**config.mk**
```make
export PLATFORM = asap7
export DESIGN_NAME = uart_tx_queue
export DESIGN_NICKNAME = d
export VERILOG_FILES = /design/src/rtl/uart_tx_queue.sv
export SDC_FILE = /design/constraint.sdc
export NUM_CORES = 1
export LEC_CHECK = 0
export ABC_AREA = 1
export BUFFER_PORTS_ARGS = -buffer_cell BUFx2_ASAP7_75t_R
export CORE_UTILIZATION = 45
export CORNER = BC
export CTS_CLUSTER_DIAMETER = 50
export DETAILED_ROUTE_END_ITERATION = 16
export PLACE_DENSITY = 0.67
export SYNTH_ARGS = -nofsm -noshare
export SYNTH_HDL_FRONTEND = slang
export SYNTH_SLANG_ARGS = --single-unit
```
**constraint.sdc**
```tcl
# times in ps, capacitances in fF
create_clock -name clk_in -period 270 [get_ports clk_in]
set_input_delay 13.5 -clock clk_in [delete_from_list [all_inputs] [get_ports clk_in]]
set_output_delay 13.5 -clock clk_in [all_outputs]
set_load 2 [all_outputs]
```
**src/rtl/uart_tx_queue.sv**
```systemverilog
// Byte FIFO feeding a UART transmitter: pops one byte per transfer, pulses run, waits for done.
// Optional stuck-transmitter watchdog enabled by defining UART_TXQ_TIMEOUT_EN.
module uart_tx_queue #(
  parameter int DEPTH   = 16,
  parameter int AW      = 4,
  parameter int TIMEOUT = 4096
) (
  input  logic          clk_in,
  input  logic          rst_n,
  input  logic          wr_en,
  input  logic [7:0]    wr_data,
  input  logic          clr_ovf,
  output logic          full,
  output logic          empty,
  output logic [AW:0]   count,
  output logic          ovf,
  output logic [7:0]    din,
  output logic          run,
  input  logic          done,
  output logic          busy,
  output logic [15:0]   tx_count,
  output logic          tmo
);

  typedef enum logic {S_IDLE, S_WAIT} state_t;

  localparam logic [AW:0] PTR_ONE = (AW+1)'(1);

  logic [7:0]  mem [DEPTH];
  logic [AW:0] wr_ptr_q, rd_ptr_q;
  logic        ovf_q, done_q, run_q;
  logic [7:0]  din_q;
  logic [15:0] tx_count_q;
  state_t      state_q;
  logic        push, done_rise;

  assign empty     = (wr_ptr_q == rd_ptr_q);
  assign full      = (wr_ptr_q[AW] != rd_ptr_q[AW]) &&
                     (wr_ptr_q[AW-1:0] == rd_ptr_q[AW-1:0]);
  assign count     = wr_ptr_q - rd_ptr_q;
  assign push      = wr_en && !full;
  assign done_rise = done && !done_q;

  assign ovf      = ovf_q;
  assign din      = din_q;
  assign run      = run_q;
  assign busy     = (state_q != S_IDLE);
  assign tx_count = tx_count_q;

  always_ff @(posedge clk_in) begin
    if (push) mem[wr_ptr_q[AW-1:0]] <= wr_data;
  end

  // Drop decision uses full from before the edge; a dropped push beats clr_ovf.
  always_ff @(posedge clk_in or negedge rst_n) begin
    if (!rst_n) begin
      wr_ptr_q <= '0;
      ovf_q    <= 1'b0;
    end else begin
      if (push) wr_ptr_q <= wr_ptr_q + PTR_ONE;
      if (wr_en && full) ovf_q <= 1'b1;
      else if (clr_ovf)  ovf_q <= 1'b0;
    end
  end

`ifdef UART_TXQ_TIMEOUT_EN
  localparam int TW = (TIMEOUT > 2) ? $clog2(TIMEOUT) : 1;
  localparam logic [TW-1:0] TCNT_LAST = TW'(TIMEOUT - 1);
  localparam logic [TW-1:0] TCNT_ONE  = TW'(1);
  logic [TW-1:0] tcnt_q;
  logic          tmo_q;
  assign tmo = tmo_q;
`else
  logic unused_timeout;
  assign unused_timeout = (TIMEOUT != 0);
  assign tmo = 1'b0;
`endif

  always_ff @(posedge clk_in or negedge rst_n) begin
    if (!rst_n) begin
      state_q    <= S_IDLE;
      rd_ptr_q   <= '0;
      din_q      <= '0;
      run_q      <= 1'b0;
      done_q     <= 1'b0;
      tx_count_q <= '0;
`ifdef UART_TXQ_TIMEOUT_EN
      tcnt_q     <= '0;
      tmo_q      <= 1'b0;
`endif
    end else begin
      done_q <= done;
      run_q  <= 1'b0;
`ifdef UART_TXQ_TIMEOUT_EN
      tmo_q  <= 1'b0;
`endif
      case (state_q)
        S_IDLE: begin
          if (!empty) begin
            din_q    <= mem[rd_ptr_q[AW-1:0]];
            rd_ptr_q <= rd_ptr_q + PTR_ONE;
            run_q    <= 1'b1;
            state_q  <= S_WAIT;
`ifdef UART_TXQ_TIMEOUT_EN
            tcnt_q   <= '0;
`endif
          end
        end
        S_WAIT: begin
          if (done_rise) begin
            tx_count_q <= tx_count_q + 16'd1;
            state_q    <= S_IDLE;
          end
`ifdef UART_TXQ_TIMEOUT_EN
          // Completion on the final count still wins over the abort.
          else if (tcnt_q == TCNT_LAST) begin
            tmo_q   <= 1'b1;
            state_q <= S_IDLE;
          end else begin
            tcnt_q <= tcnt_q + TCNT_ONE;
          end
`endif
        end
        default: state_q <= S_IDLE;
      endcase
    end
  end

endmodule

```
# Word-level counts from Yosys, hierarchy flattened
# Memory sizes are Yosys's and may differ from the RTL's. A register that Yosys moved wholly into a read port is not among the register bits.
# Index checks and enable logic that the tools add are counted.
[word_totals] register_bits=30 ramBits=128 input_bits=13 elab_cells=35 memories=1 out_inout_bits=35
[mem_list] memory="mem" words=16 width=8 read_ports=1 rd_ports_with_merged_regs=1 wr=1 line="29" text="logic [7:0] mem [DEPTH];"
[classes] n_reduce_logical=10 mux=8 n_addsub=4 bitwise=2 n_eq_ne=3
[op_table] operator="$add A16 B1 Y16 const B" count=1
[op_table] operator="$add A5 B1 Y5 const B" count=2
[op_table] operator="$mux W1" count=7
[op_table] operator="$eq A5 B5 Y1" count=1
[op_table] operator="$sub A5 B5 Y5" count=1
[op_table] operator="$eq A4 B4 Y1" count=1
[op_table] operator="$logic_and A1 B1 Y1" count=4
[op_table] operator="$reduce_and A2 Y1" count=2
[op_table] operator="$logic_not A1 Y1" count=3
[op_table] operator="$not A1 Y1" count=2
[op_table] operator="$pmux W1 S2" count=1
[op_table] operator="$reduce_bool A2 Y1" count=1
[op_table] operator="$ne A1 B1 Y1" count=1

# Depth between registers and ports, before layout
# Gate-level depths: netlist (run 1).
[depth] word_depth=6 depth_mapped=9 ltp_nobuf=8

# Worst setup path after synthesis (run 1)
# No wires, ideal clock.
[synth_timing] path_type="register to output" startpoint="reg rd_ptr_q[0]" endpoint="out count[3]" path_stages_with_launch=8 path_slack_ps=32.2 n_path_buf=3 t_required_ps=256.5 arrival_time_ps=224.3 path_cell_list="DFFASRHQNx1 -> BUFx2 -> BUFx2 -> BUFx2 -> NOR2x1 -> FAx1 -> FAx1 -> XOR2x2"
[synth_via] elab_chain_cells=1
[synth_lines] element="start, declared" line="30" text="logic [AW:0] wr_ptr_q, rd_ptr_q;"
[synth_lines] element="start signal, assigned" line="101" text="rd_ptr_q <= rd_ptr_q + PTR_ONE;"
[synth_lines] element="$sub A5 B5 Y5" line="40" text="assign count = wr_ptr_q - rd_ptr_q;"
[synth_lines] element="end, declared" line="15" text="output logic [AW:0] count,"
# Every way passes these cells.

# Worst setup path in the final report (run 1)
[layout_timing] startpoint="reg wr_ptr_q[0]" endpoint="mem mem[13][0]"
[layout_via] elab_chain_cells=6
[layout_lines] element="start, declared" line="30"
[layout_lines] element="start signal, assigned" line="60" text="if (push) wr_ptr_q <= wr_ptr_q + PTR_ONE;"
[layout_lines] element="$eq A4 B4 Y1" line="39" text="(wr_ptr_q[AW-1:0] == rd_ptr_q[AW-1:0]);"
[layout_lines] element="$logic_and A1 B1 Y1" line="38" text="assign full = (wr_ptr_q[AW] != rd_ptr_q[AW]) &&"
[layout_lines] element="$logic_not A1 Y1" line="41" text="assign push = wr_en && !full;"
[layout_lines] element="$logic_and A1 B1 Y1" line="41"
[layout_lines] element="$mux W1" line="51" text="if (push) mem[wr_ptr_q[AW-1:0]] <= wr_data;"
[layout_lines] element="$mux W1 (implied by the code)" line="51"
[layout_lines] element="end, declared" line="29"
# Parallel ways exist; a longest one is shown, timed or not.

==> out/qor.yml, run 1 <==
cp_top_family: "compound AO/OA/AOI/OAI gates"
combPwrFrac: 0.539
p_clk_frac: 0.148
crit_type: "flip-flop to flip-flop"
place_hpwl_um: 1990
cts.sinks: 166
grt_pass1_wl_um: 4510
hold-worst-slack_ps: 3.73
relSlewSlack: 0.392
layout.cells.non_filler: 1340
final_common_cell: "OAI21x1"
finalSetupViolations: 0
yosys.area.top_type: "DFFHQNx1"
overflow: 0
syn_to_final_growth_pct: 10.4
port_buffers: 46
hold_viol: 0
path_cells: "BUFx3 > XOR2x2 > NOR2x1 > NAND2x1 > OAI21x1 > BUFx24 > OAI21x1 > OAI21x1"
cts_tree: "built"
syn-cell-area_um2: 140
p_leak_nw: 83.3
ios: 48
final_max_slew_viol_count: 0
critPathMostFrequentCell: "OAI21x1"
finalNetCount: 1214
grt_pass1_vias: 8289
drt-pass1-iter-count: 4
pre_cts_slack_ps: 32.4
finClkSkew_ps: 5.64
powerDensity_mw_per_mm2: 38800
synth_area_per_cell_um2: 0.127
cp.buffers_inverters: 2
layout-drive-gt1-share: 0.178
path_max_fanout: 53
ys_ff_latch: 166
hold_class: "input port to flip-flop"
place_congestion: 0.562
cts_buffer_depth: 2
numCtsBuffers: 17
rsz0062_at_grt: "no"
startpoint_type: "flip-flop"
insertion_delay_ps: 65
ant_nets: 0
synth_top_area_share: 0.267
synth_warnings: 1
finalWorstSetupSlack_ps: 3.23
row_count: 64
cp-end-kind: "flip-flop"
cp_slowest_stage_delay_ps: 54
wire_per_inst_um: 2.18
min_period_ps: 267
worstPathArrival_ps: 325
die_x_um: 19.6
outcome: "complete, no violations"
core_um2: 303
track_usage: 0.0942
netSwitchingFraction: 0.440
period_share: 0.988
die-area_um2: 385
synthTopCellsByArea: "DFFHQNx1, OAI21x1, DFFASRHQNx1"
slowest_stage: "DFFASRHQNx1"
grt_max_degree: 54
initial_core_util: 0.461
layout_common_cells: "OAI21x1, INVx1, DFFHQNx1, NAND2x1, NOR2x1"
worst_pin_slew_ps: 195
drt-initial-drc-count: 180
drt_wl_total_um: 2920
required_ps: 328
cts_root_buf: "BUFx4"
diodes: 0
p_sw_mw: 2.63
cts.htree.levels: 4
dpl.cell_count: 1283
peakVddDrop_mv: 9.45
route.detailed.drc: 0
seqPwrFrac: 0.312
finish.utilization: 0.509
tns_ps: 0
die_h_um: 19.6
max_freq_mhz: 3750
drv_cap: 0
clk_pin_slew_worst_paths_ps: 14
netlist_instances: 1101
cellInternalPower_mw: 3.35
synth_cell_types: 24
vias: 9301
via_per_inst: 6.94
synth-seq-area-share: 0.370
cell usage after synthesis:
cell type,count
TIELOx1,1
BUFx6f,1
AO21x1,36
OA21x2,9
BUFx12f,7
BUFx3,6
AOI21x1,35
DFFASRHQNx1,38
XOR2x2,24
AO22x1,2
FAx1,2
TIEHIx1,1
OAI21x1,317
BUFx2,43
AOI211x1,6
XNOR2x2,7
AND3x1,1
NOR2x1,93
AND2x2,42
AO32x1,1
DFFHQNx1,128
NAND2x1,96
NAND3x1,9
INVx1,196
cells by family after synthesis:
| logic type | count (synthesis) | synth area share |
|---|---|---|
| XOR/XNOR | 31 | 0.0356 |
| adder cells (fa/ha/maj) | 2 | 0.00292 |
| flip-flops | 166 | 0.370 |
| AND/OR/NAND/NOR | 241 | 0.156 |
| AO/OA/AOI/OAI | 406 | 0.333 |
| other | 2 | 0.000626 |
| buffers and inverters | 253 | 0.102 |
worst paths after layout:
| path | end | depth (start not counted) | slack (ps) | from |
|---|---|---|---|---|
| max in group asynchronous | din[2] | 4 | 232 | rst_n |
| min in group asynchronous | done_q | 4 | 8 | rst_n |
| setup reg to reg | mem[13][0] | 8 | 3 | wr_ptr_q[0] |
| hold / removal | wr_ptr_q[1] | 6 | 4 | wr_en |
| hold reg to reg | mem[8][4] | 3 | 42 | mem[8][4] |
| setup / recovery | mem[13][0] | 8 | 3 | wr_ptr_q[0] |
what timing repair did:
action	CTS	global route
hold buffers	14	1
setup buffers	4	4
pin swaps	0	2
gates cloned	1	1
setup endpoints to repair	3	4
resized for setup	3	2
endpoints found under the hold margin	47	1
registers in the layout, indices dropped and copies added, names as in the netlist:
signal / cells
busy: 1
din: 8
done_q: 1
mem: 128
ovf: 1
rd_ptr_q: 5
run: 1
tx_count: 16
wr_ptr_q: 5
through the flow:
step	area [um^2]	power [mW]
floorplan	141	4.64
global placement	146	5.04
detailed placement	146	5.07
CTS	154	5.96
global route	154	6.20
finish	154	5.98
power by group through the flow:
stage,combinational (mW),sequential [mW],clock [mW]
after floorplan,2.78,1.86,0
after global placement,3.14,1.91,0
after detailed placement,3.16,1.91,0
after CTS,3.20,1.87,0.892
after global routing,3.39,1.89,0.920
final,3.23,1.87,0.887
cell type report:
class | instances | area, um^2
tap | 128 | 3.73
tie | 39 | 1.71
timing repair buffer | 99 | 8.65
sequential | 166 | 51.7
clock inverter | 12 | 1.92
clock buffer | 20 | 4.11
multi-input combinational | 680 | 73.8
inverter | 196 | 8.59
fill | 1635 | 149
tightest hold or removal path, stage by stage:
cell	delay, ps
BUFx2	10
BUFx2	13
INVx1	5
AOI21x1	7
BUFx6f	18
OAI21x1	9
layer usage:
layer	routed length [um]	vias to the layer above	global-route usage
M2	1220	5234	0.233
M6	0	0	0
M4	235	29	0.0206
M1	-	3638	-
M5	30	0	0.0136
M7	0	-	0
M3	1440	400	0.189
(Power assumes the default switching activity.)
==> run 2: changes to the inputs <==
==> constraint.sdc (replaced) <==
# times in ps, capacitances in fF
create_clock -name clk_in -period 250 [get_ports clk_in]
set_input_delay 12.5 -clock clk_in [delete_from_list [all_inputs] [get_ports clk_in]]
set_output_delay 12.5 -clock clk_in [all_outputs]
set_load 2 [all_outputs]
==> out/qor.yml, run 2 (synthesis gave the netlist of run 1 again) <==
outcome: "complete, but fails checks"
failed_checks: "negative setup slack"
powerDensity_mw_per_mm2: 41900
drt_wl_total_um: 2890
finalSetupViolations: 1
die_x_um: 19.6
diodes: 0
crit_type: "flip-flop to flip-flop"
finalNetCount: 1227
layout-drive-gt1-share: 0.189
min_period_ps: 251
netSwitchingFraction: 0.435
n_fill_cell: 1626
track_usage: 0.0934
final_common_cell: "OAI21x1"
ant_nets: 0
worst_pin_slew_ps: 187
relSlewSlack: 0.416
multi_input_area_um2: 73.8
wire_per_inst_um: 2.14
largest_register_ffs: 128
worstPathArrival_ps: 309
cts.htree.levels: 4
syn_to_final_growth_pct: 11.6
seq_area_um2: 51.7
cts_buffer_depth: 2
combPwrFrac: 0.541
place_congestion: 0.576
clk_pin_slew_worst_paths_ps: 16
cellInternalPower_mw: 3.70
grt_max_degree: 77
die-area_um2: 385
place_hpwl_um: 2030
ios: 48
hold-worst-slack_ps: 2.06
vias: 9241
via_per_inst: 6.83
ff2ff_path_depth: 9
layout_common_cells: "OAI21x1, INVx1, DFFHQNx1, NAND2x1, NOR2x1"
cts_root_buf: "BUFx4"
startpoint_type: "flip-flop"
required_ps: 308
p_total_mw: 6.54
p_leak_nw: 85.0
port_buffers: 46
insertion_delay_ps: 65
row_count: 64
finClkSkew_ps: 5.44
overflow: 0
numCtsBuffers: 17
path_max_fanout: 52
cts.sinks: 166
cts_tree: "built"
p_sw_mw: 2.85
seqPwrFrac: 0.308
rsz0062_at_grt: "yes"
final_max_slew_viol_count: 0
drt-pass1-iter-count: 5
grt_pass1_wl_um: 4510
initial_core_util: 0.461
peakVddDrop_mv: 9.93
cp-end-kind: "flip-flop"
hold_class: "input port to asynchronous set/reset pin"
hold_viol: 0
max_freq_mhz: 3980
finalWorstSetupSlack_ps: -1.12
die_h_um: 19.6
pre_cts_slack_ps: 20.7
route.detailed.drc: 0
p_clk_frac: 0.151
period_share: 1.00
drt-initial-drc-count: 182
core_um2: 303
drv_cap: 0
grt_pass1_vias: 8389
[run 2: area by class of cell]
cell class / instances / share of cell area
tie cells: 39 / 0.0109
inverters: 196 / 0.0553
well taps: 128 / 0.0239
flip-flops and latches: 166 / 0.332
repair buffers: 112 / 0.0637
clock buffers: 20 / 0.0279
multi-input cells: 680 / 0.473
clock inverters: 12 / 0.0135
[run 2: final timing paths]
| path | startpoint | to | slack, ps |
|---|---|---|---|
| min reg2reg | mem[8][6] | mem[8][6] | 42 |
| max | rd_ptr_q[1] | mem[14][1] | -1 |
| min in group clk_in | wr_data[6] | mem[4][6] | 3 |
| max reg2reg | rd_ptr_q[1] | mem[14][1] | -1 |
| max in group asynchronous | rst_n | din[5] | 206 |
| min | rst_n | busy | 2 |
[run 2: worst max-delay path, stage by stage (launching register included)]
cell         delay, ps
DFFASRHQNx1         45
BUFx3               19
BUFx6f              13
XOR2x2              23
NOR2x1               8
NAND2x1             15
OAI21x1             14
BUFx24              26
OAI21x1             29
OAI21x1             11
[run 2: what timing repair did]
| item | 4_1_cts | 5_1_grt |
|---|---|---|
| resized for setup | 8 | 5 |
| endpoints found under the setup margin | 5 | 26 |
| hold buffers | 16 | 0 |
| endpoints found under the hold margin | 72 | 0 |
| setup buffers | 9 | 9 |
| pin swaps | 4 | 8 |
[run 2: routing by layer]
layer	GRT usage	wire (um)
M2	0.226	1170
M3	0.191	1450
M4	0.0204	233
M5	0.0151	39
M6	0	0
M7	0	0
[run 2: power groups by stage]
stage	Combinational [mW]	Sequential, mW	Clock, mW
after floorplan	3.00	2.01	0
after global placement	3.39	2.06	0
after detailed placement	3.41	2.06	0
after CTS	3.49	2.02	0.994
after global routing	3.71	2.04	1.02
final	3.54	2.01	0.987
[run 2: stage by stage]
stage	utilization	TNS, ps	area (um^2)	instances
final	0.514	-1.12	156	1353
after global routing	0.514	-15.8	156	1353
after CTS	0.511	0	155	1344
after detailed placement	0.483	0	146	1287
after global placement	0.483	0	146	1287
after floorplan	-	0	141	1138
==> run 3: changes to the inputs <==
--- a/config.mk
+++ b/config.mk
@@ -7,8 +7,10 @@
 export LEC_CHECK = 0
 export ABC_AREA = 1
 export BUFFER_PORTS_ARGS = -buffer_cell BUFx2_ASAP7_75t_R
+export CORE_ASPECT_RATIO = 1.4
 export CORE_UTILIZATION = 45
 export CORNER = BC
+export CTS_BUF_LIST = BUFx2_ASAP7_75t_R
 export CTS_CLUSTER_DIAMETER = 50
 export DETAILED_ROUTE_END_ITERATION = 16
 export PLACE_DENSITY = 0.67
==> out/qor.yml, run 3 (synthesis gave the netlist of run 1 again) <==
finalNetCount: 1237
dpl.cell_count: 1320
grt_pass1_vias: 8496
rsz0062_at_grt: "yes"
tns_ps: 0
netSwitchingFraction: 0.458
required_ps: 238
insertion_delay_ps: 64
r2r-start: "rd_ptr_q[0]"
finClkSkew_ps: 6.15
hold_viol: 0
numCtsBuffers: 17
die_x_um: 16.9
p_sw_mw: 2.77
cellInternalPower_mw: 3.28
drt_wl_total_um: 2920
ff2ff_path_depth: 9
n_fill_cell: 1622
via_per_inst: 6.62
wl_m2_um: 1090
p_leak_nw: 81.5
p_clk_frac: 0.081
relSlewSlack: 0.419
ant_nets: 0
layout_common_cells: "OAI21x1, INVx1, DFFHQNx1, NOR2x1, NAND2x1"
row_count: 76
initial_core_util: 0.458
ios: 48
peakVddDrop_mv: 11.5
die-area_um2: 386
drt-initial-drc-count: 103
diodes: 0
wl_m3_um: 1610
regToRegSetupSlack_ps: 7
place_hpwl_um: 2120
p_total_mw: 6.06
core_um2: 305
outcome: "complete, no violations"
worst_pin_slew_ps: 186
wire_per_inst_um: 2.11
path_cells: "BUFx10 > NOR2x2 > FAx1 > FAx1 > INVx1 > BUFx3"
wl_m4_um: 169
place_congestion: 0.560
layout.cells.non_filler: 1387
min_period_ps: 250
worstPathArrival_ps: 237
grt_pass1_wl_um: 4580
syn_to_final_growth_pct: 9.76
final_max_slew_viol_count: 0
layout-drive-gt1-share: 0.198
slowest_stage: "DFFASRHQNx1"
finish.utilization: 0.503
hold_class: "input port to flip-flop"
cp-end-kind: "output port"
final_common_cell: "OAI21x1"
reg2reg_to: "din[2]"
seqPwrFrac: 0.330
powerDensity_mw_per_mm2: 39500
clk_pin_slew_worst_paths_ps: 28
overflow: 0
hold-worst-slack_ps: 8.35
period_share: 0.999
cts_tree: "built"
track_usage: 0.0956
die_h_um: 22.8
combPwrFrac: 0.589
startpoint_type: "flip-flop"
endpoint: "count[2]"
max_freq_mhz: 4000
drv_cap: 0
path_max_fanout: 3
critPathMostFrequentCell: "FAx1"
cp_slowest_stage_delay_ps: 54
largest_register_ffs: 128
crit_type: "flip-flop to output port"
cts_buffer_depth: 2
drt-pass1-iter-count: 3
route.detailed.drc: 0
cts_root_buf: "BUFx2"
cts.htree.levels: 4
cts.sinks: 166
grt_max_degree: 39
vias: 9188
finalSetupViolations: 0
port_buffers: 46
worstSetupStartpoint: "rd_ptr_q[0]"
run 3: cell types whose count changed in the layout (fill, tap and decap cells not counted):
cell,change
INVx5,-3
BUFx10,-15
INVx3,-1
BUFx24,-3
BUFx4f,+1
NAND2x2,+3
INVx4,+5
NAND2x1,-3
INVx6,-2
CKINVDCx5p33,-2
BUFx2,+27
CKINVDCx6p67,-2
INVx2,+5
run 3: critical path: cells and delay by family, from the launching register on:
family	cells	cell delay, ps
adders and majority gates	2	65
buffers and inverters	3	46
DFF	1	54
and+or+nand+nor	1	9
run 3: per-stage QoR:
stage	instance area (um^2)	setup WS, ps
CTS	153	-3.99
global placement	148	13.8
finish	153	0.164
detailed placement	148	11.2
floorplan	141	13.2
global route	153	-13.8
run 3: what timing repair did:
action                                  4_1_cts  5_1_grt
endpoints found under the setup margin        5       15
setup buffers                                10        0
cloned                                        1        0
pin swaps                                     4        2
hold buffers                                 23        1
endpoints found under the hold margin        87        1
gates resized for setup                      13        9
run 3: power by group through the flow:
stage	sequential (mW)	clock (mW)	combinational, mW
after floorplan	2.01	0	3.00
after global placement	2.05	0	3.44
after detailed placement	2.05	0	3.46
after CTS	2.00	0.499	3.57
after global routing	2.03	0.527	3.74
final	2.00	0.490	3.57
run 3: metal layers:
layer | vias to the layer above | part of all wire | global-route usage
M6 | 0 | 0 | 0
M1 | 3684 | - | -
M7 | - | 0 | 0
M5 | 0 | 0.020 | 0.0240
M3 | 338 | 0.55 | 0.212
M4 | 41 | 0.058 | 0.0166
M2 | 5125 | 0.37 | 0.209
run 3: cell type report:
| cell class | instances | area, um^2 | share of cell area |
|---|---|---|---|
| tap | 152 | 4.43 | 0.0289 |
| inverter | 196 | 8.68 | 0.0566 |
| clock buffer | 20 | 1.46 | 0.00951 |
| timing repair buffer | 122 | 10.5 | 0.0687 |
| clock inverter | 12 | 0.831 | 0.00542 |
| tie | 39 | 1.71 | 0.0111 |
| multi-input combinational | 680 | 74.0 | 0.482 |
| sequential | 166 | 51.7 | 0.337 |
run 3: worst min path at each step:
stage	endpoint	start	cells past startpoint
after global routing	done_q	done	6
after global placement	done_q	done	1
final	done_q	done	6
after CTS	mem[2][2]	wr_data[2]	5
after detailed placement	done_q	done	1
after floorplan	busy	rst_n	0
